--- config.mk ---
export PLATFORM = ihp-sg13g2
export DESIGN_NAME = turn_controller
export DESIGN_NICKNAME = d
export VERILOG_FILES = /design/src/rtl/yacht_pkg.sv /design/src/rtl/edge_pulse.sv /design/src/rtl/turn_controller.sv
export SDC_FILE = /design/constraint.sdc
export NUM_CORES = 1
export LEC_CHECK = 0
export BUFFER_PORTS_ARGS = -buffer_cell sg13g2_buf_4
export CAP_MARGIN = 20
export CELL_PAD_IN_SITES_DETAIL_PLACEMENT = 2
export CELL_PAD_IN_SITES_GLOBAL_PLACEMENT = 2
export CORE_MARGIN = 20
export CORE_UTILIZATION = 34
export CTS_CLUSTER_DIAMETER = 200
export DETAILED_ROUTE_END_ITERATION = 10
export PLACE_DENSITY_LB_ADDON = 0.25
export SYNTH_ARGS = -nofsm -noshare
export SYNTH_HDL_FRONTEND = slang
export SYNTH_SLANG_ARGS = --single-unit
--- constraint.sdc ---
create_clock -name clk -period 1.25 [get_ports clk]
set_input_delay 0.125 -clock clk [delete_from_list [all_inputs] [get_ports clk]]
set_output_delay 0.125 -clock clk [all_outputs]
set_load 0.005 [all_outputs]
--- src/rtl/yacht_pkg.sv ---
// Shared Yacht Dice constants and the turn-sequencer state encoding.
// The scoreboard imports the same category constants.
package yacht_pkg;

  localparam int NUM_CATEGORIES = 12;
  localparam int MAX_ROLLS      = 3;
  localparam int CAT_W          = 4;

  typedef enum logic [2:0] {
    TURN_START,
    WAIT_ROLL,
    ROLLING,
    ROLLED,
    COMMIT,
    NEXT,
    GAME_OVER
  } turn_state_t;

  // Indices past the last category read as "used", so out-of-range selects are refused.
  function automatic logic cat_open(input logic [CAT_W-1:0]          cat,
                                    input logic [NUM_CATEGORIES-1:0] used);
    logic [2**CAT_W-1:0] ext;
    ext = {{(2**CAT_W - NUM_CATEGORIES){1'b1}}, used};
    return ~ext[cat];
  endfunction

endpackage

--- src/rtl/edge_pulse.sv ---
// Rising-edge detector for one debounced, synchronized button level.
// The history bit is registered; the pulse is high for the cycle the level first reads 1.
module edge_pulse (
  input  logic clk,
  input  logic reset,
  input  logic level,
  output logic pulse
);

  logic level_q;

  always_ff @(posedge clk) begin
    if (reset) level_q <= 1'b0;
    else       level_q <= level;
  end

  assign pulse = level & ~level_q;

endmodule

--- src/rtl/turn_controller.sv ---
// Yacht Dice turn sequencer: timed roll bursts, three-roll limit, first-roll hold rule,
// gated category commits, and player/round rotation up to game over.
//
// state      | meaning
// TURN_START | dice_clear high, roll count cleared
// WAIT_ROLL  | no roll yet this turn; holds not allowed
// ROLLING    | roll_en burst, down-counter to terminal count
// ROLLED     | at least one roll done; roll again or commit
// COMMIT     | score_commit pulse, player/round advance
// NEXT       | decide next turn or end of game
// GAME_OVER  | terminal until reset
module turn_controller
  import yacht_pkg::*;
#(
  parameter int NUM_PLAYERS = 2,
  parameter int ROLL_CYCLES = 16,
  parameter int NUM_ROUNDS  = 12
) (
  input  logic                      clk,
  input  logic                      reset,
  input  logic                      roll_btn,
  input  logic                      confirm_btn,
  input  logic [4:0]                hold_sw,
  input  logic [CAT_W-1:0]          cat_sel,
  input  logic [NUM_CATEGORIES-1:0] cat_used,
  output logic                      roll_en,
  output logic [1:0]                roll_cnt,
  output logic                      dice_clear,
  output logic                      score_commit,
  output logic [CAT_W-1:0]          commit_cat,
  output logic [1:0]                player,
  output logic [3:0]                round,
  output logic                      roll_reject,
  output logic                      game_over
);

  localparam int BW = $clog2(ROLL_CYCLES + 1);
  localparam logic [BW-1:0] BURST_LOAD  = BW'(ROLL_CYCLES);
  localparam logic [BW-1:0] BURST_LAST  = BW'(1);
  localparam logic [1:0]    ROLL_LIMIT  = 2'(MAX_ROLLS);
  localparam logic [1:0]    LAST_PLAYER = 2'(NUM_PLAYERS - 1);
  localparam logic [3:0]    ROUND_END   = 4'(NUM_ROUNDS);

  turn_state_t   state;
  logic [BW-1:0] burst;
  logic          roll_edge;
  logic          confirm_edge;

  edge_pulse u_roll_edge (
    .clk   (clk),
    .reset (reset),
    .level (roll_btn),
    .pulse (roll_edge)
  );

  edge_pulse u_confirm_edge (
    .clk   (clk),
    .reset (reset),
    .level (confirm_btn),
    .pulse (confirm_edge)
  );

  // dice_clear resets high so the first cycle out of reset clears the dice.
  always_ff @(posedge clk) begin
    if (reset) begin
      state        <= TURN_START;
      burst        <= '0;
      roll_en      <= 1'b0;
      roll_cnt     <= 2'd0;
      dice_clear   <= 1'b1;
      score_commit <= 1'b0;
      commit_cat   <= '0;
      player       <= 2'd0;
      round        <= 4'd0;
      roll_reject  <= 1'b0;
      game_over    <= 1'b0;
    end else begin
      dice_clear   <= 1'b0;
      score_commit <= 1'b0;
      roll_reject  <= 1'b0;
      case (state)
        TURN_START: begin
          roll_cnt <= 2'd0;
          state    <= WAIT_ROLL;
        end
        WAIT_ROLL: begin
          if (roll_edge) begin
            if (|hold_sw) begin
              roll_reject <= 1'b1;
            end else begin
              roll_en <= 1'b1;
              burst   <= BURST_LOAD;
              state   <= ROLLING;
            end
          end
        end
        ROLLING: begin
          if (burst == BURST_LAST) begin
            roll_en  <= 1'b0;
            roll_cnt <= roll_cnt + 2'd1;
            state    <= ROLLED;
          end else begin
            burst <= burst - BURST_LAST;
          end
        end
        ROLLED: begin
          // A legal confirm beats a simultaneous roll; an illegal one defers to the roll.
          if (confirm_edge && cat_open(cat_sel, cat_used)) begin
            commit_cat   <= cat_sel;
            score_commit <= 1'b1;
            state        <= COMMIT;
          end else if (roll_edge) begin
            if (roll_cnt < ROLL_LIMIT) begin
              roll_en <= 1'b1;
              burst   <= BURST_LOAD;
              state   <= ROLLING;
            end else begin
              roll_reject <= 1'b1;
            end
          end else if (confirm_edge) begin
            roll_reject <= 1'b1;
          end
        end
        COMMIT: begin
          if (player == LAST_PLAYER) begin
            player <= 2'd0;
            round  <= round + 4'd1;
          end else begin
            player <= player + 2'd1;
          end
          state <= NEXT;
        end
        NEXT: begin
          if (round == ROUND_END) begin
            game_over <= 1'b1;
            state     <= GAME_OVER;
          end else begin
            dice_clear <= 1'b1;
            state      <= TURN_START;
          end
        end
        GAME_OVER: begin
          game_over <= 1'b1;
        end
        default: begin
          state <= TURN_START;
        end
      endcase
    end
  end

endmodule

--- ihp-sg13g2_excerpts/config.mk ---
# From ihp-sg13g2/config.mk (excerpt)
# The design's config.mk overrides what is set with ?=.
export DONT_USE_CELLS += \
sg13g2_lgcp_1 \
sg13g2_sighold \
sg13g2_slgcp_1 \
sg13g2_dfrbp_2
export IO_PLACER_V ?= Metal2
export IO_PLACER_H ?= Metal3
export MIN_ROUTING_LAYER    ?= Metal2
export MAX_ROUTING_LAYER    ?= Metal5
--- ihp-sg13g2_excerpts/tech.lef ---
# From ihp-sg13g2/lef/sg13g2_tech.lef (excerpt)
LAYER Metal1
  TYPE ROUTING ;
  DIRECTION HORIZONTAL ;
  PITCH 0.42 ;
  WIDTH 0.16 ;
END Metal1
LAYER Metal2
  TYPE ROUTING ;
  DIRECTION VERTICAL ;
  PITCH 0.48 ;
  WIDTH 0.20 ;
END Metal2
LAYER Metal3
  TYPE ROUTING ;
  DIRECTION HORIZONTAL ;
  PITCH 0.42 ;
  WIDTH 0.20 ;
END Metal3
LAYER Metal4
  TYPE ROUTING ;
  DIRECTION VERTICAL ;
  PITCH 0.48 ;
  WIDTH 0.20 ;
END Metal4
LAYER Metal5
  TYPE ROUTING ;
  DIRECTION HORIZONTAL ;
  PITCH 0.42 ;
  WIDTH 0.20 ;
END Metal5
# From ihp-sg13g2/lef/sg13g2_stdcell.lef (excerpt)
SITE CoreSite
  CLASS CORE ;
  SIZE 0.48 BY 3.78 ;
END CoreSite
--- ihp-sg13g2_excerpts/setRC.tcl ---
# From ihp-sg13g2/setRC.tcl (excerpt)
# Resistance in kohm and capacitance in pF, per um of wire. Final timing uses extracted values instead.
set_layer_rc -layer Metal2 -resistance 2.53519E-03 -capacitance 1.69121E-04
set_layer_rc -layer Metal3 -resistance 1.54329E-03 -capacitance 1.82832E-04
set_layer_rc -layer Metal4 -resistance 6.31424E-04 -capacitance 1.66454E-04
set_layer_rc -layer Metal5 -resistance 6.84051E-04 -capacitance 8.57431E-05
set_wire_rc -signal -resistance 2.07259E-03 -capacitance 1.73072E-04
set_wire_rc -clock -resistance 2.48603E-03 -capacitance 1.44812E-04
--- ihp-sg13g2_excerpts/cells.lib ---
/* Parts of the Liberty data used for synthesis and timing (excerpt, values as in the source).
   Cells: for some kinds of gate, the type with the most total area after synthesis of the first
   run. It also covers part of the worst setup path after synthesis of the first run. Some of that
   path's arcs have their delay table, with only the index points near the path's slews and loads.
   Of an arc's conditions, only those that set its delay on the path are kept. Everything else is
   left out. */
/* ihp-sg13g2/lib/sg13g2_stdcell_typ_1p20V_25C.lib */
library (sg13g2_stdcell_typ_1p20V_25C) {
  delay_model : table_lookup;
  capacitive_load_unit (1,pf);
  leakage_power_unit : "1pW";
  time_unit : "1ns";
  voltage_unit : "1V";
  input_threshold_pct_fall : 50;
  input_threshold_pct_rise : 50;
  nom_temperature : 25;
  nom_voltage : 1.2;
  output_threshold_pct_fall : 50;
  output_threshold_pct_rise : 50;
  slew_lower_threshold_pct_fall : 20;
  slew_lower_threshold_pct_rise : 20;
  slew_upper_threshold_pct_fall : 80;
  slew_upper_threshold_pct_rise : 80;
  operating_conditions (sg13g2_stdcell_typ_1p20V_25C) {
    process : 1;
    temperature : 25;
    voltage : 1.2;
  }
  lu_table_template (TIMING_DELAY_7x7ds1) {
    variable_1 : input_net_transition;
    variable_2 : total_output_net_capacitance;
  }
  cell (sg13g2_a21oi_1) {
    area : 9.072;
    cell_leakage_power : 114.477;
    pin (Y) {
      direction : "output";
      function : "!((A1*A2)+B1)";
    }
    pin (A1) {
      direction : "input";
      capacitance : 0.00301392;
      rise_capacitance : 0.00298592;
      fall_capacitance : 0.00304192;
    }
    pin (A2) {
      direction : "input";
      capacitance : 0.00304949;
      rise_capacitance : 0.00309582;
      fall_capacitance : 0.00300316;
    }
    pin (B1) {
      direction : "input";
      capacitance : 0.00287829;
      rise_capacitance : 0.0029488;
      fall_capacitance : 0.00280779;
    }
  }
  cell (sg13g2_a221oi_1) {
    area : 14.5152;
    pin (Y) {
      direction : "output";
      function : "!((A1*A2)+(B1*B2)+C1)";
      timing () {
        related_pin : "B1";
        timing_sense : negative_unate;
        timing_type : combinational;
        when : "(A1 * !A2 * B2 * !C1)";
        cell_rise (TIMING_DELAY_7x7ds1) {
          index_1 ("0.0186, 0.0966");
          index_2 ("0.001, 0.0234, 0.039");
          values ( \
            "0.0954356, 0.296232, 0.433787", \
            "0.122105, 0.32595, 0.464102" \
          );
        }
      }
    }
    pin (A1) {
      direction : "input";
      capacitance : 0.00296655;
      rise_capacitance : 0.00294125;
      fall_capacitance : 0.00299185;
    }
    pin (A2) {
      direction : "input";
      capacitance : 0.00300247;
      rise_capacitance : 0.00305076;
      fall_capacitance : 0.00295419;
    }
    pin (B1) {
      direction : "input";
      capacitance : 0.00292453;
      rise_capacitance : 0.00291621;
      fall_capacitance : 0.00293285;
    }
    pin (B2) {
      direction : "input";
      capacitance : 0.00302059;
      rise_capacitance : 0.00308525;
      fall_capacitance : 0.00295594;
    }
    pin (C1) {
      direction : "input";
      capacitance : 0.0028559;
      rise_capacitance : 0.00293337;
      fall_capacitance : 0.00277843;
    }
  }
  cell (sg13g2_dfrbpq_1) {
    area : 48.9888;
    cell_leakage_power : 510.516;
    pin (Q) {
      direction : "output";
      function : "IQ";
    }
    pin (CLK) {
      direction : "input";
      capacitance : 0.00276968;
      rise_capacitance : 0.00296935;
      fall_capacitance : 0.00253673;
    }
    pin (D) {
      direction : "input";
      capacitance : 0.00141962;
      rise_capacitance : 0.00140953;
      fall_capacitance : 0.00142972;
    }
    pin (RESET_B) {
      direction : "input";
      capacitance : 0.00508666;
      rise_capacitance : 0.00509659;
      fall_capacitance : 0.00507838;
    }
    ff (IQ,IQN) {
      clear : "RESET_B'";
      clocked_on : "CLK";
      next_state : "D";
    }
  }
  cell (sg13g2_mux2_1) {
    area : 18.144;
    pin (X) {
      direction : "output";
      function : "(!S*A0)+(S*A1)";
      timing () {
        related_pin : "A1";
        timing_sense : positive_unate;
        timing_type : combinational;
        cell_fall (TIMING_DELAY_7x7ds1) {
          index_1 ("0.0186, 0.0966");
          index_2 ("0.001, 0.0234, 0.039");
          values ( \
            "0.0969935, 0.171768, 0.209285", \
            "0.128675, 0.204437, 0.242149" \
          );
        }
      }
    }
    pin (A0) {
      direction : "input";
      capacitance : 0.00278055;
      rise_capacitance : 0.00282301;
      fall_capacitance : 0.00273808;
    }
    pin (A1) {
      direction : "input";
      capacitance : 0.00288461;
      rise_capacitance : 0.0029269;
      fall_capacitance : 0.00284232;
    }
    pin (S) {
      direction : "input";
      capacitance : 0.00505031;
      rise_capacitance : 0.00509659;
      fall_capacitance : 0.00500403;
    }
  }
  cell (sg13g2_mux4_1) {
    area : 38.1024;
    pin (X) {
      direction : "output";
      function : "(A0*(!S0*!S1))+(A1*(S0*!S1))+(A2*(!S0*S1))+(A3*(S0*S1))";
      timing () {
        related_pin : "S0";
        timing_sense : negative_unate;
        timing_type : combinational;
        when : "(A2 * !A3 * S1)";
        cell_fall (TIMING_DELAY_7x7ds1) {
          index_1 ("0.0186, 0.0966");
          index_2 ("0.001, 0.0234, 0.039");
          values ( \
            "0.194835, 0.275779, 0.316005", \
            "0.234428, 0.315231, 0.355565" \
          );
        }
      }
    }
    pin (A0) {
      direction : "input";
      capacitance : 0.0027824;
      rise_capacitance : 0.00282588;
      fall_capacitance : 0.00273892;
    }
    pin (A1) {
      direction : "input";
      capacitance : 0.00275974;
      rise_capacitance : 0.00280055;
      fall_capacitance : 0.00271894;
    }
    pin (A2) {
      direction : "input";
      capacitance : 0.00278105;
      rise_capacitance : 0.0028228;
      fall_capacitance : 0.0027393;
    }
    pin (A3) {
      direction : "input";
      capacitance : 0.00284281;
      rise_capacitance : 0.00288339;
      fall_capacitance : 0.00280222;
    }
    pin (S0) {
      direction : "input";
      capacitance : 0.00824878;
      rise_capacitance : 0.00983066;
      fall_capacitance : 0.0066669;
    }
    pin (S1) {
      direction : "input";
      capacitance : 0.00501805;
      rise_capacitance : 0.0050733;
      fall_capacitance : 0.0049628;
    }
  }
  cell (sg13g2_nand2_1) {
    area : 7.2576;
    cell_leakage_power : 81.2456;
    pin (Y) {
      direction : "output";
      function : "!(A*B)";
      timing () {
        related_pin : "B";
        timing_sense : negative_unate;
        timing_type : combinational;
        cell_fall (TIMING_DELAY_7x7ds1) {
          index_1 ("0.0966, 0.174, 0.3294, 0.6408");
          index_2 ("0.001, 0.0234");
          values ( \
            "0.0596944, 0.16506", \
            "0.0739712, 0.196359", \
            "0.0923331, 0.247586", \
            "0.116725, 0.327295" \
          );
        }
      }
    }
    pin (A) {
      direction : "input";
      capacitance : 0.00288593;
      rise_capacitance : 0.00292764;
      fall_capacitance : 0.00284422;
    }
    pin (B) {
      direction : "input";
      capacitance : 0.00297812;
      rise_capacitance : 0.00309603;
      fall_capacitance : 0.0028602;
    }
  }
  cell (sg13g2_or4_1) {
    area : 14.5152;
    pin (X) {
      direction : "output";
      function : "(A+B+C+D)";
      timing () {
        related_pin : "C";
        timing_sense : positive_unate;
        timing_type : combinational;
        cell_fall (TIMING_DELAY_7x7ds1) {
          index_1 ("0.0186, 0.0966, 0.174");
          index_2 ("0.001, 0.0234, 0.039");
          values ( \
            "0.166238, 0.252877, 0.294672", \
            "0.191865, 0.279143, 0.320768", \
            "0.213231, 0.301363, 0.343039" \
          );
        }
      }
    }
    pin (A) {
      direction : "input";
      capacitance : 0.00258785;
      rise_capacitance : 0.00260102;
      fall_capacitance : 0.00257468;
    }
    pin (B) {
      direction : "input";
      capacitance : 0.00249715;
      rise_capacitance : 0.00253225;
      fall_capacitance : 0.00246206;
    }
    pin (C) {
      direction : "input";
      capacitance : 0.00246439;
      rise_capacitance : 0.00251537;
      fall_capacitance : 0.00241342;
    }
    pin (D) {
      direction : "input";
      capacitance : 0.00238229;
      rise_capacitance : 0.00248657;
      fall_capacitance : 0.00227801;
    }
  }
}
* Use of the excerpt's cells after synthesis of the first run
** Cells by type
- dfrbpq_1 :: count 27, area of all instances 1322.7 um^2
- a21oi_1 :: count 20, area of all instances 181.4 um^2
- nand2_1 :: count 19, area of all instances 137.9 um^2
- mux4_1 :: count 3, area of all instances 114.3 um^2
- a221oi_1 :: count 5, area of all instances 72.6 um^2
- mux2_1 :: count 1, area of all instances 18.1 um^2
- or4_1 :: count 1, area of all instances 14.5 um^2
- other types (21) :: count 98, area of all instances 885.4 um^2
- total :: count 174, area of all instances 2747.0 um^2

* Slew, load and delay along the worst setup path after synthesis of the first run
Ideal clock, no wire load.
** Launch
- Path kind :: input to register
- Arrival at the input port :: 0.1250 ns
** Arc by arc
- mux4_1 :: pins S0 -> X, transitions rise -> fall, input transition 0.0000 ns, fanout 1, load 0.0028 pF, arc delay 0.1920 ns
- mux2_1 :: pins A1 -> X, transitions fall -> fall, input transition 0.0380 ns, fanout 2, load 0.0056 pF, arc delay 0.1202 ns
- or4_1 :: pins C -> X, transitions fall -> fall, input transition 0.0428 ns, fanout 1, load 0.0029 pF, arc delay 0.1817 ns
- a221oi_1 :: pins B1 -> Y, transitions fall -> rise, input transition 0.0419 ns, fanout 4, load 0.0112 pF, arc delay 0.1956 ns
- nand2_1 :: pins B -> Y, transitions rise -> fall, input transition 0.2093 ns, fanout 1, load 0.0029 pF, arc delay 0.0894 ns
- a221oi_1 :: pins B1 -> Y, transitions fall -> rise, input transition 0.0525 ns, fanout 1, load 0.0014 pF, arc delay 0.1107 ns
** End of the path
- Data arrival time :: 1.0146 ns
- Required time :: 1.1118 ns
- Setup slack :: 0.0972 ns

==> flow_summary.rst, run 1 <==
.. list-table::
   :header-rows: 1

   * - Metric
     - Value
   * - Result of the run
     - complete, no violations
   * - Area delta synth->final
     - 37.7%
   * - End point of the worst hold path
     - roll_cnt[1]
   * - Sequential-to-total area share from yosys stat
     - 0.482
   * - Number of setup violations in the final report
     - 0
   * - Antenna violations before repair
     - 0
   * - Number of DRC markers after the initial detailed-route iteration
     - 79
   * - Top layer reached by signal wires
     - Metal4
   * - DRC Markers
     - 0
   * - Router iterations before antenna repair
     - 6
   * - Clock power frac
     - 0.146
   * - DRT Metal2 WL
     - a little under 4000 um
   * - Placed cell count
     - approximately 260
   * - Pins over their fanout limit
     - 0
   * - Leak Pwr
     - 260 nW
   * - Critical setup path kind
     - reg -> reg
   * - Hold Buf Count CTS
     - 0
   * - Number of max-cap violations
     - 0
   * - Element type at the critical path start
     - register
   * - Tapcell Cnt
     - 0
   * - I/O pin cnt
     - 42
   * - Total Routed Length
     - roughly 6700 um
   * - Fraction of the cycle the final worst path needs
     - 0.924
   * - Relative slew slack
     - 0.910
   * - Post-Synthesis Mean Instance Area
     - about 16 sq um
   * - Largest area contributor in the netlist
     - sg13g2_dfrbpq_1
   * - GR Overflow Total
     - 0
   * - Hold Startpoint
     - reset
   * - Half-perimeter wire length after detailed placement
     - 5480 um
   * - TritonCTS clock tree
     - built
   * - Top cell types by occurrence after synthesis
     - sg13g2_dfrbpq_1, sg13g2_a21oi_1, sg13g2_nand2_1
   * - Maximum VDD drop
     - ~3.2 mV
   * - Amount of wire on Metal4 after detailed routing
     - about 79 um
   * - Area of the core
     - ~7800 sq um
   * - Number of flip-flops and latches in the synthesized netlist
     - 27
   * - H-tree levels
     - 2
   * - Achievable frequency
     - between 0.8 and 0.9 GHz
   * - Ys flop type
     - sg13g2_dfrbpq_1
   * - Internal reg-to-reg setup slack
     - 90 ps
   * - Number of warnings reported in the yosys synthesis log
     - 1
   * - Clock insertion delay at the later pin of the skew report
     - approximately 200 ps
   * - CP required
     - approximately 1300 ps
   * - Number of sinks handled by clock tree synthesis
     - 27
   * - Quantity of I/O buffers inserted on ports
     - 41
   * - WL/cell
     - 25.3 um
   * - Initial standard-cell utilization of the core
     - 0.354
   * - Number of antenna cells inserted
     - 0
   * - Net switching power
     - roughly 0.00061 W
   * - Pwr per Cell Area
     - ~620 nW/um^2
   * - Clock-pin transition on the worst setup and hold timing paths
     - 50 ps
   * - Fin area
     - roughly 3800 sq um
   * - Final max-slew violation count
     - 0
   * - Internal power
     - 0.00176 W
   * - Combinational power share
     - 0.271
   * - Worst min-delay path class
     - in -> reg
   * - NumNets Final
     - ~290
   * - Kind of end point of the critical path
     - register
   * - Antenna violation net count after detailed routing
     - 0
   * - Cell types with the largest area share after synthesis
     - sg13g2_dfrbpq_1, sg13g2_a21oi_1, sg13g2_nand2_1
   * - Worst Skew
     - ~5 ps
   * - Gate count after technology mapping
     - around 170
   * - FF-to-FF Start
     - burst[1]
   * - Num CTS Buffers
     - 5
   * - Capture instance of the worst register-to-register path
     - state[1]
   * - Wire length of the first global-routing pass
     - about 11,000 um
   * - Leading cell type by number of instances after synthesis
     - sg13g2_dfrbpq_1
   * - Crit Path Max Fanout
     - 4
   * - Final instance count without filler cells
     - between 200 and 300
   * - Vertical extent of the die
     - 130 um
   * - Final critical delay including setup and external delays
     - approximately 1200 ps
   * - Largest net degree at the start of global routing
     - 9
   * - Gpl congestion
     - about 0.52
   * - Worst Hold Path Cells
     - 2
   * - Routed Metal3 length
     - around 2700 um
   * - Final core utilization
     - 0.487
   * - Num rows
     - 23
   * - Vias
     - about 1.5k
   * - Placed cell area
     - 3670 sq um
   * - Via count of the first global-routing pass
     - around 1.6k
   * - PnR Total Power
     - 0.00236 W
   * - Die Outline Area
     - 16,900 sq um
   * - Number of vias per cell after detailed routing
     - between 5 and 6
   * - Share of the synthesized area in the top cell type
     - 0.482
   * - Aggregate global-route resource usage
     - 0.0566
   * - Final hold violations
     - 0
   * - Clock buffer depth
     - 2
   * - Unique masters post-synth
     - 28
   * - Switching fraction of total power
     - 0.257
   * - Root buffer cell
     - sg13g2_buf_4
   * - CP arrival
     - between 1000 and 1500 ps
   * - Chip width
     - 130 um
   * - Sequential fraction of design power
     - 0.583
   * - Proportion of layout cells with a drive suffix above 1
     - 0.208
   * - Reg2Reg Depth
     - 7
   * - Worst hold slack across all endpoints
     - 76.9 ps
   * - Worst Tran Pin Value
     - ~220 ps
   * - Synthesized area
     - 2750 sq um
==> power groups by stage <==
stage | Sequential [W] | Combinational, W | Clock [W]
after detailed placement | 0.00139 | 0.000598 | 0
final | 0.00138 | 0.000640 | 0.000345
after CTS | 0.00138 | 0.000616 | 0.000361
after floorplan | 0.00136 | 0.000367 | 0
after global placement | 0.00139 | 0.000573 | 0
after global routing | 0.00139 | 0.000713 | 0.000387
==> metrics by stage <==
stage               TNS, ps  setup slack [ps]
floorplan                 0              97.2
global placement       -149             -64.0
detailed placement     -411              -135
CTS                       0              5.82
global route          -3.95             -3.95
finish                    0              94.4
==> layout make-up <==
class                           instances  area [sq um]
Clock inverter                          1          5.44
Fill cell                             526          3980
Inverter                                7          38.1
Sequential cell                        27          1320
Tie cell                               27           196
Timing Repair Buffer                   67           802
Clock buffer                            5          72.6
Multi-Input combinational cell        131          1340
==> cell families (layout without fill, tap and decap cells) <==
group	Yosys count	in the layout	synth area share
buf+inv	15	80	0.0350
xor+xnor	5	5	0.0264
mux	4	4	0.0482
simple gates	85	85	0.272
compound gates	37	37	0.134
flops	27	27	0.482
other cells	1	27	0.00264
==> worst max path at each step <==
stage,slack [ps],endpoint,cells after the start,start
2_1_floorplan,100,state[1],6,cat_sel[2]
5_1_grt,-4,burst[3],7,state[1]
4_1_cts,6,burst[1],6,u_roll_edge.level_q
3_5_place_dp,-140,state[1],7,cat_sel[2]
6_report,90,state[1],7,burst[1]
3_3_place_gp,-60,state[1],7,cat_sel[2]
==> worst max-delay path, stage by stage, from the launching register on <==
cell	delay, ps
sg13g2_dfrbpq_1	220
sg13g2_nor4_2	190
sg13g2_nand3b_1	110
sg13g2_nor2b_1	90
sg13g2_a221oi_1	90
sg13g2_buf_2	130
sg13g2_nand2_1	60
sg13g2_a221oi_1	120
==> sequential cells by signal, summed over array words and instances, names as in the netlist, 2 cells and up <==
register / flops
burst: 5
commit_cat: 4
player: 2
roll_cnt: 2
round: 4
state: 3
==> per-layer routing <==
layer	up-vias	track usage
Metal4	0	0
Metal3	11	0.0862
Metal1	784	-
Metal2	665	0.148
Metal5	-	0
==> what timing repair did <==
item	4_1_cts	5_1_grt
hold endpoints to repair	0	0
endpoints found under the setup margin	1	10
setup buffers	0	1
gates resized for setup	1	5
pin swaps	0	2
==> layout by cell type (no fill, tap or decap), types with 2 or more instances in the layout <==
cell / count
sg13g2_a21oi_1: 20
sg13g2_a221oi_1: 5
sg13g2_and2_1: 2
sg13g2_and3_1: 2
sg13g2_buf_1: 24
sg13g2_buf_4: 46
sg13g2_dfrbpq_1: 26
sg13g2_inv_1: 8
sg13g2_mux4_1: 3
sg13g2_nand2_1: 18
sg13g2_nand2b_1: 13
sg13g2_nand3_1: 6
sg13g2_nand3b_1: 2
sg13g2_nor2_1: 16
sg13g2_nor2b_1: 9
sg13g2_nor2b_2: 2
sg13g2_nor3_1: 4
sg13g2_nor4_1: 3
sg13g2_o21ai_1: 10
sg13g2_tiehi: 27
sg13g2_xnor2_1: 2
sg13g2_xor2_1: 3
No activity file was read; power rests on OpenSTA's default activity.
==> run 2, diff against run 1 <==
--- a/config.mk
+++ b/config.mk
@@ -9,11 +9,11 @@
 export CAP_MARGIN = 20
 export CELL_PAD_IN_SITES_DETAIL_PLACEMENT = 2
 export CELL_PAD_IN_SITES_GLOBAL_PLACEMENT = 2
-export CORE_MARGIN = 20
 export CORE_UTILIZATION = 34
 export CTS_CLUSTER_DIAMETER = 200
 export DETAILED_ROUTE_END_ITERATION = 10
 export PLACE_DENSITY_LB_ADDON = 0.25
+export REMOVE_ABC_BUFFERS = 1
 export SYNTH_ARGS = -nofsm -noshare
 export SYNTH_HDL_FRONTEND = slang
 export SYNTH_SLANG_ARGS = --single-unit
==> flow_summary.rst, run 2 (synthesis results as in run 1) <==
.. list-table::
   :header-rows: 1

   * - Metric
     - Value
   * - Leading registers by flop count
     - burst (5), commit_cat (4), round (4)
   * - Switching fraction of total power
     - 0.259
   * - Number of max-cap violations
     - 0
   * - Wire length of the first global-routing pass
     - between 10,000 and 15,000 um
   * - Final critical delay including setup and external delays
     - around 1200 ps
   * - Number of DRC markers after the initial detailed-route iteration
     - 75
   * - Final core utilization
     - 0.492
   * - Sequential fraction of design power
     - 0.581
   * - Clock power frac
     - 0.149
   * - CP required
     - 1310 ps
   * - DRC Markers
     - 0
   * - Num CTS Buffers
     - 5
   * - Num rows
     - 23
   * - Worst slack at placement
     - -125 ps
   * - Total negative slack
     - 0 ps
   * - Clock insertion delay at the later pin of the skew report
     - ~200 ps
   * - Biggest register
     - burst
   * - Area of the core
     - 7760 sq um
   * - Fraction of the cycle the final worst path needs
     - 0.958
   * - Area delta synth->final
     - 39.0%
   * - Ordered list of cells on the worst path
     - buf_4 > mux4_1 > mux2_1 > or4_1 > a221oi_1 > nand2_1 > a221oi_1
   * - Proportion of layout cells with a drive suffix above 1
     - 0.210
   * - Worst Skew
     - around 3.1 ps
   * - Critical setup path kind
     - in -> reg
   * - Aggregate global-route resource usage
     - 0.0602
   * - Worst Tran Pin Value
     - 233 ps
   * - Clock-pin transition on the worst setup and hold timing paths
     - 50 ps
   * - NumNets Final
     - around 300
   * - Via count of the first global-routing pass
     - between 1.5k and 2k
   * - Worst Hold Path Cells
     - 2
   * - Element type at the critical path start
     - primary input
   * - Number of setup violations in the final report
     - 0
   * - Setup slack of the critical path after layout
     - 52.3 ps
   * - Delay of the slowest critical-path stage
     - about 230 ps
   * - Clock buffer depth
     - 2
   * - Leak Pwr
     - about 260 nW
   * - Result of the run
     - complete, no violations
   * - Commonest cells after routing, fill and taps aside
     - sg13g2_buf_4, sg13g2_buf_1, sg13g2_tiehi
   * - Total Routed Length
     - roughly 6600 um
   * - Final hold violations
     - 0
   * - Router iterations before antenna repair
     - 4
   * - Gate family responsible for the most delay along the worst path
     - compound AO/OA/AOI/OAI gates
   * - Largest register FFs
     - 5
   * - Pwr per Cell Area
     - 620 nW/um^2
   * - Half-perimeter wire length after detailed placement
     - between 5000 and 6000 um
   * - Chip width
     - ~120 um
   * - Internal power
     - approximately 0.0018 W
   * - Relative slew slack
     - 0.907
   * - Worst hold slack across all endpoints
     - just over 70 ps
   * - Most common library cell in the layout ignoring fill and taps
     - sg13g2_buf_4
   * - Gpl congestion
     - between 0.4 and 0.5
   * - I/O pin cnt
     - 42
   * - Antenna violation net count after detailed routing
     - 0
   * - GR Overflow Total
     - 0
   * - Setup repair after global routing missed its margin
     - true
   * - Root buffer cell
     - sg13g2_buf_4
   * - Crit Path Max Fanout
     - 4
   * - Buffer and inverter count on the worst path
     - 1
   * - Number of antenna cells inserted
     - 0
   * - Die Outline Area
     - around 16,000 sq um
   * - Final max-slew violation count
     - 0
   * - WL/cell
     - ~24 um
   * - Worst min-delay path class
     - in -> reg
   * - Tapcell Cnt
     - 0
   * - Antenna violations before repair
     - 0
   * - Initial standard-cell utilization of the core
     - 0.354
   * - Achievable frequency
     - around 0.83 GHz
   * - Number of vias per cell after detailed routing
     - approximately 5.4
   * - Most frequent cell on the critical path
     - sg13g2_a221oi_1
   * - Cell depth of the worst setup path
     - 7
   * - Combinational power share
     - 0.269
   * - H-tree levels
     - 2
   * - Pins over their fanout limit
     - 0
   * - TritonCTS clock tree
     - built
   * - Vias
     - about 1.5k
   * - Largest net degree at the start of global routing
     - 9
   * - Slowest stage cell on the critical path
     - sg13g2_a221oi_1
   * - PnR Total Power
     - about 0.0024 W
   * - Net switching power
     - 0.000612 W
   * - Quantity of I/O buffers inserted on ports
     - slightly above 40
   * - Kind of end point of the critical path
     - register
   * - Maximum VDD drop
     - 3.95 mV
   * - CP arrival
     - roughly 1300 ps
   * - Vertical extent of the die
     - 125 um
   * - Number of sinks handled by clock tree synthesis
     - 27
   * - Reg2Reg Depth
     - 6
run 2: per-layer routing:
metal	global-route usage	wire (um)
Metal2	0.169	3860
Metal3	0.0831	2640
Metal4	0	78
Metal5	0	0
run 2: power groups by stage:
stage | logic (W) | clock network [W] | registers [W]
2_1_floorplan | 0.000323 | 0 | 0.00139
3_3_place_gp | 0.000578 | 0 | 0.00138
3_5_place_dp | 0.000594 | 0 | 0.00138
4_1_cts | 0.000599 | 0.000367 | 0.00137
5_1_grt | 0.000715 | 0.000395 | 0.00138
6_report | 0.000637 | 0.000353 | 0.00138
run 2: final timing paths:
path                         to  startpoint  slack, ps
hold reg to reg       player[1]   player[1]        300
hold / removal    commit_cat[3]       reset         70
setup reg to reg       state[1]    state[1]         70
setup / recovery       state[1]  cat_sel[2]         50
run 2: area by class of cell:
class                      count  area (sq um)
fill                         525          3940
multi-input combinational    131          1350
sequential                    27          1330
timing repair buffer          73           831
tie                           27           196
clock buffer                   5          72.6
inverter                       7          38.1
clock inverter                 1          5.44
run 2: per-stage QoR:
stage / area, sq um / cells
2_1_floorplan: 2880 / 192
3_3_place_gp: 3690 / 262
3_5_place_dp: 3690 / 262
4_1_cts: 3760 / 268
5_1_grt: 3820 / 271
6_report: 3820 / 271
run 2: what timing repair did:
item,4_1_cts,5_1_grt
setup buffers,0,3
hold buffers,0,0
endpoints found under the setup margin,0,11
resized for setup,0,9
==> run 3, diff against run 2 <==
--- a/config.mk
+++ b/config.mk
@@ -10,9 +10,9 @@
 export CELL_PAD_IN_SITES_DETAIL_PLACEMENT = 2
 export CELL_PAD_IN_SITES_GLOBAL_PLACEMENT = 2
 export CORE_UTILIZATION = 34
-export CTS_CLUSTER_DIAMETER = 200
 export DETAILED_ROUTE_END_ITERATION = 10
 export PLACE_DENSITY_LB_ADDON = 0.25
+export RECOVER_POWER = 50
 export REMOVE_ABC_BUFFERS = 1
 export SYNTH_ARGS = -nofsm -noshare
 export SYNTH_HDL_FRONTEND = slang
==> flow_summary.rst, run 3 (synthesis results as in run 1) <==
.. list-table::
   :header-rows: 1

   * - Metric
     - Value
   * - Result of the run
     - complete, no violations
   * - Aggregate global-route resource usage
     - 0.0602
   * - Kind of end point of the critical path
     - register
   * - Number of max-cap violations
     - 0
   * - Setup repair after global routing missed its margin
     - true
   * - Router iterations before antenna repair
     - 4
   * - Relative slew slack
     - 0.907
   * - Critical setup path kind
     - in -> reg
   * - Number of sinks handled by clock tree synthesis
     - 27
   * - Element type at the critical path start
     - primary input
   * - TritonCTS clock tree
     - built
   * - Vias
     - about 1.5k
   * - CP arrival
     - 1250 ps
   * - Tapcell Cnt
     - 0
   * - Antenna violations before repair
     - 0
   * - Largest register FFs
     - 5
   * - H-tree levels
     - 2
   * - Final max-slew violation count
     - 0
   * - Number of setup violations in the final report
     - 0
   * - Pins over their fanout limit
     - 0
   * - Final hold violations
     - 0
   * - Quantity of I/O buffers inserted on ports
     - just over 40
   * - NumNets Final
     - between 200 and 300
   * - Clock-pin transition on the worst setup and hold timing paths
     - roughly 50 ps
   * - Num rows
     - 23
   * - Worst min-delay path class
     - in -> reg
   * - Number of antenna cells inserted
     - 0
   * - Gpl congestion
     - around 0.46
   * - Root buffer cell
     - sg13g2_buf_4
   * - Initial standard-cell utilization of the core
     - 0.354
   * - Maximum VDD drop
     - approximately 4.0 mV
   * - Placed cell area
     - between 3000 and 4000 sq um
   * - Via count of the first global-routing pass
     - 1,618
   * - Largest net degree at the start of global routing
     - 9
   * - Leading registers by flop count
     - burst (5), commit_cat (4), round (4)
   * - Half-perimeter wire length after detailed placement
     - around 5400 um
   * - I/O pin cnt
     - 42
   * - Achievable frequency
     - 0.835 GHz
   * - Die Outline Area
     - about 16,000 sq um
   * - Number of vias per cell after detailed routing
     - 5.41
   * - Register area
     - ~1300 sq um
   * - Worst Skew
     - roughly 3.1 ps
   * - DRC Markers
     - 0
   * - Vertical extent of the die
     - between 100 and 150 um
   * - Crit Path Max Fanout
     - 4
   * - Leak Pwr
     - 256 nW
   * - Area of the core
     - a little under 8000 sq um
   * - Pwr per Cell Area
     - 619 nW/um^2
   * - CP required
     - 1310 ps
   * - WL/cell
     - approximately 24 um
   * - Final critical delay including setup and external delays
     - roughly 1200 ps
   * - Final core utilization
     - 0.492
   * - Area taken by multi-input logic gates
     - around 1300 sq um
   * - Clock insertion delay at the later pin of the skew report
     - ~200 ps
   * - Chip width
     - between 100 and 150 um
   * - Number of fill cells in the layout
     - roughly 530
   * - Clock buffer depth
     - 2
   * - Area delta synth->final
     - 39.0%
   * - Commonest cells after routing, fill and taps aside
     - sg13g2_buf_4, sg13g2_buf_1, sg13g2_tiehi
   * - Number of DRC markers after the initial detailed-route iteration
     - 74
   * - Fraction of the cycle the final worst path needs
     - 0.958
   * - DRT Metal2 WL
     - around 3900 um
   * - Total Routed Length
     - 6630 um
   * - Wire length of the first global-routing pass
     - roughly 10,000 um
   * - GR Overflow Total
     - 0
   * - Amount of wire on Metal4 after detailed routing
     - roughly 80 um
   * - Antenna violation net count after detailed routing
     - 0
   * - Proportion of layout cells with a drive suffix above 1
     - 0.151
   * - Routed Metal3 length
     - ~2700 um
   * - Worst Tran Pin Value
     - around 230 ps
   * - Num CTS Buffers
     - 5
   * - Biggest register
     - burst
   * - Fin area
     - 3820 sq um
[run 3: cell types whose count changed in the layout (fill, tap and decap cells not counted)]
| cell | before | now |
|---|---|---|
| sg13g2_buf_4 | 46 | 30 |
| sg13g2_dlygate4sd2_1 | 0 | 16 |
[run 3: power breakdown]
part           switching (W)  internal [W]
clock network       0.000202      0.000151
logic               0.000339      0.000295
registers          0.0000700       0.00130
[run 3: metal layers]
layer / track usage / share of wire / vias up
Metal1: - / - / 793
Metal2: 0.169 / 0.59 / 658
Metal3: 0.0831 / 0.40 / 14
Metal4: 0 / 0.012 / 0
Metal5: 0 / 0 / -
[run 3: final cells by class]
class / count / share of cell area
clock buffers: 5 / 0.0190
multi-input cells: 131 / 0.353
repair buffers: 73 / 0.218
flip-flops and latches: 27 / 0.347
inverters: 7 / 0.00998
clock inverters: 1 / 0.00143
tie cells: 27 / 0.0513
[run 3: worst paths after layout]
check	slack [ps]	cells after the start	to	from
worst max-delay path	50	7	state[1]	cat_sel[2]
worst min-delay path	70	2	commit_cat[3]	reset
worst max register to register	70	6	state[1]	state[1]
worst min register to register	290	2	player[1]	player[1]
[run 3: what timing repair did]
action,4_1_cts,5_1_grt
endpoints found under the setup margin,0,11
gates resized for setup,0,9
setup buffers,0,3
hold buffers,0,0
[run 3: through the flow]
step	worst slack, ps	TNS [ps]	std cells	hold slack, ps	total power (W)
finish	52.3	0	271	72.6	0.00236
detailed placement	-125	-1040	262	289	0.00198
global route	-15.3	-30.2	271	66.0	0.00249
CTS	12.7	0	268	71.9	0.00233
global placement	-60.3	-188	262	280	0.00196
floorplan	94.9	0	192	178	0.00171
[run 3: critical path: stages]
cell and delay, ps:
sg13g2_buf_4 80, sg13g2_mux4_1 220, sg13g2_mux2_1 140, sg13g2_or4_1 190
sg13g2_a221oi_1 230, sg13g2_nand2_1 100, sg13g2_a221oi_1 160
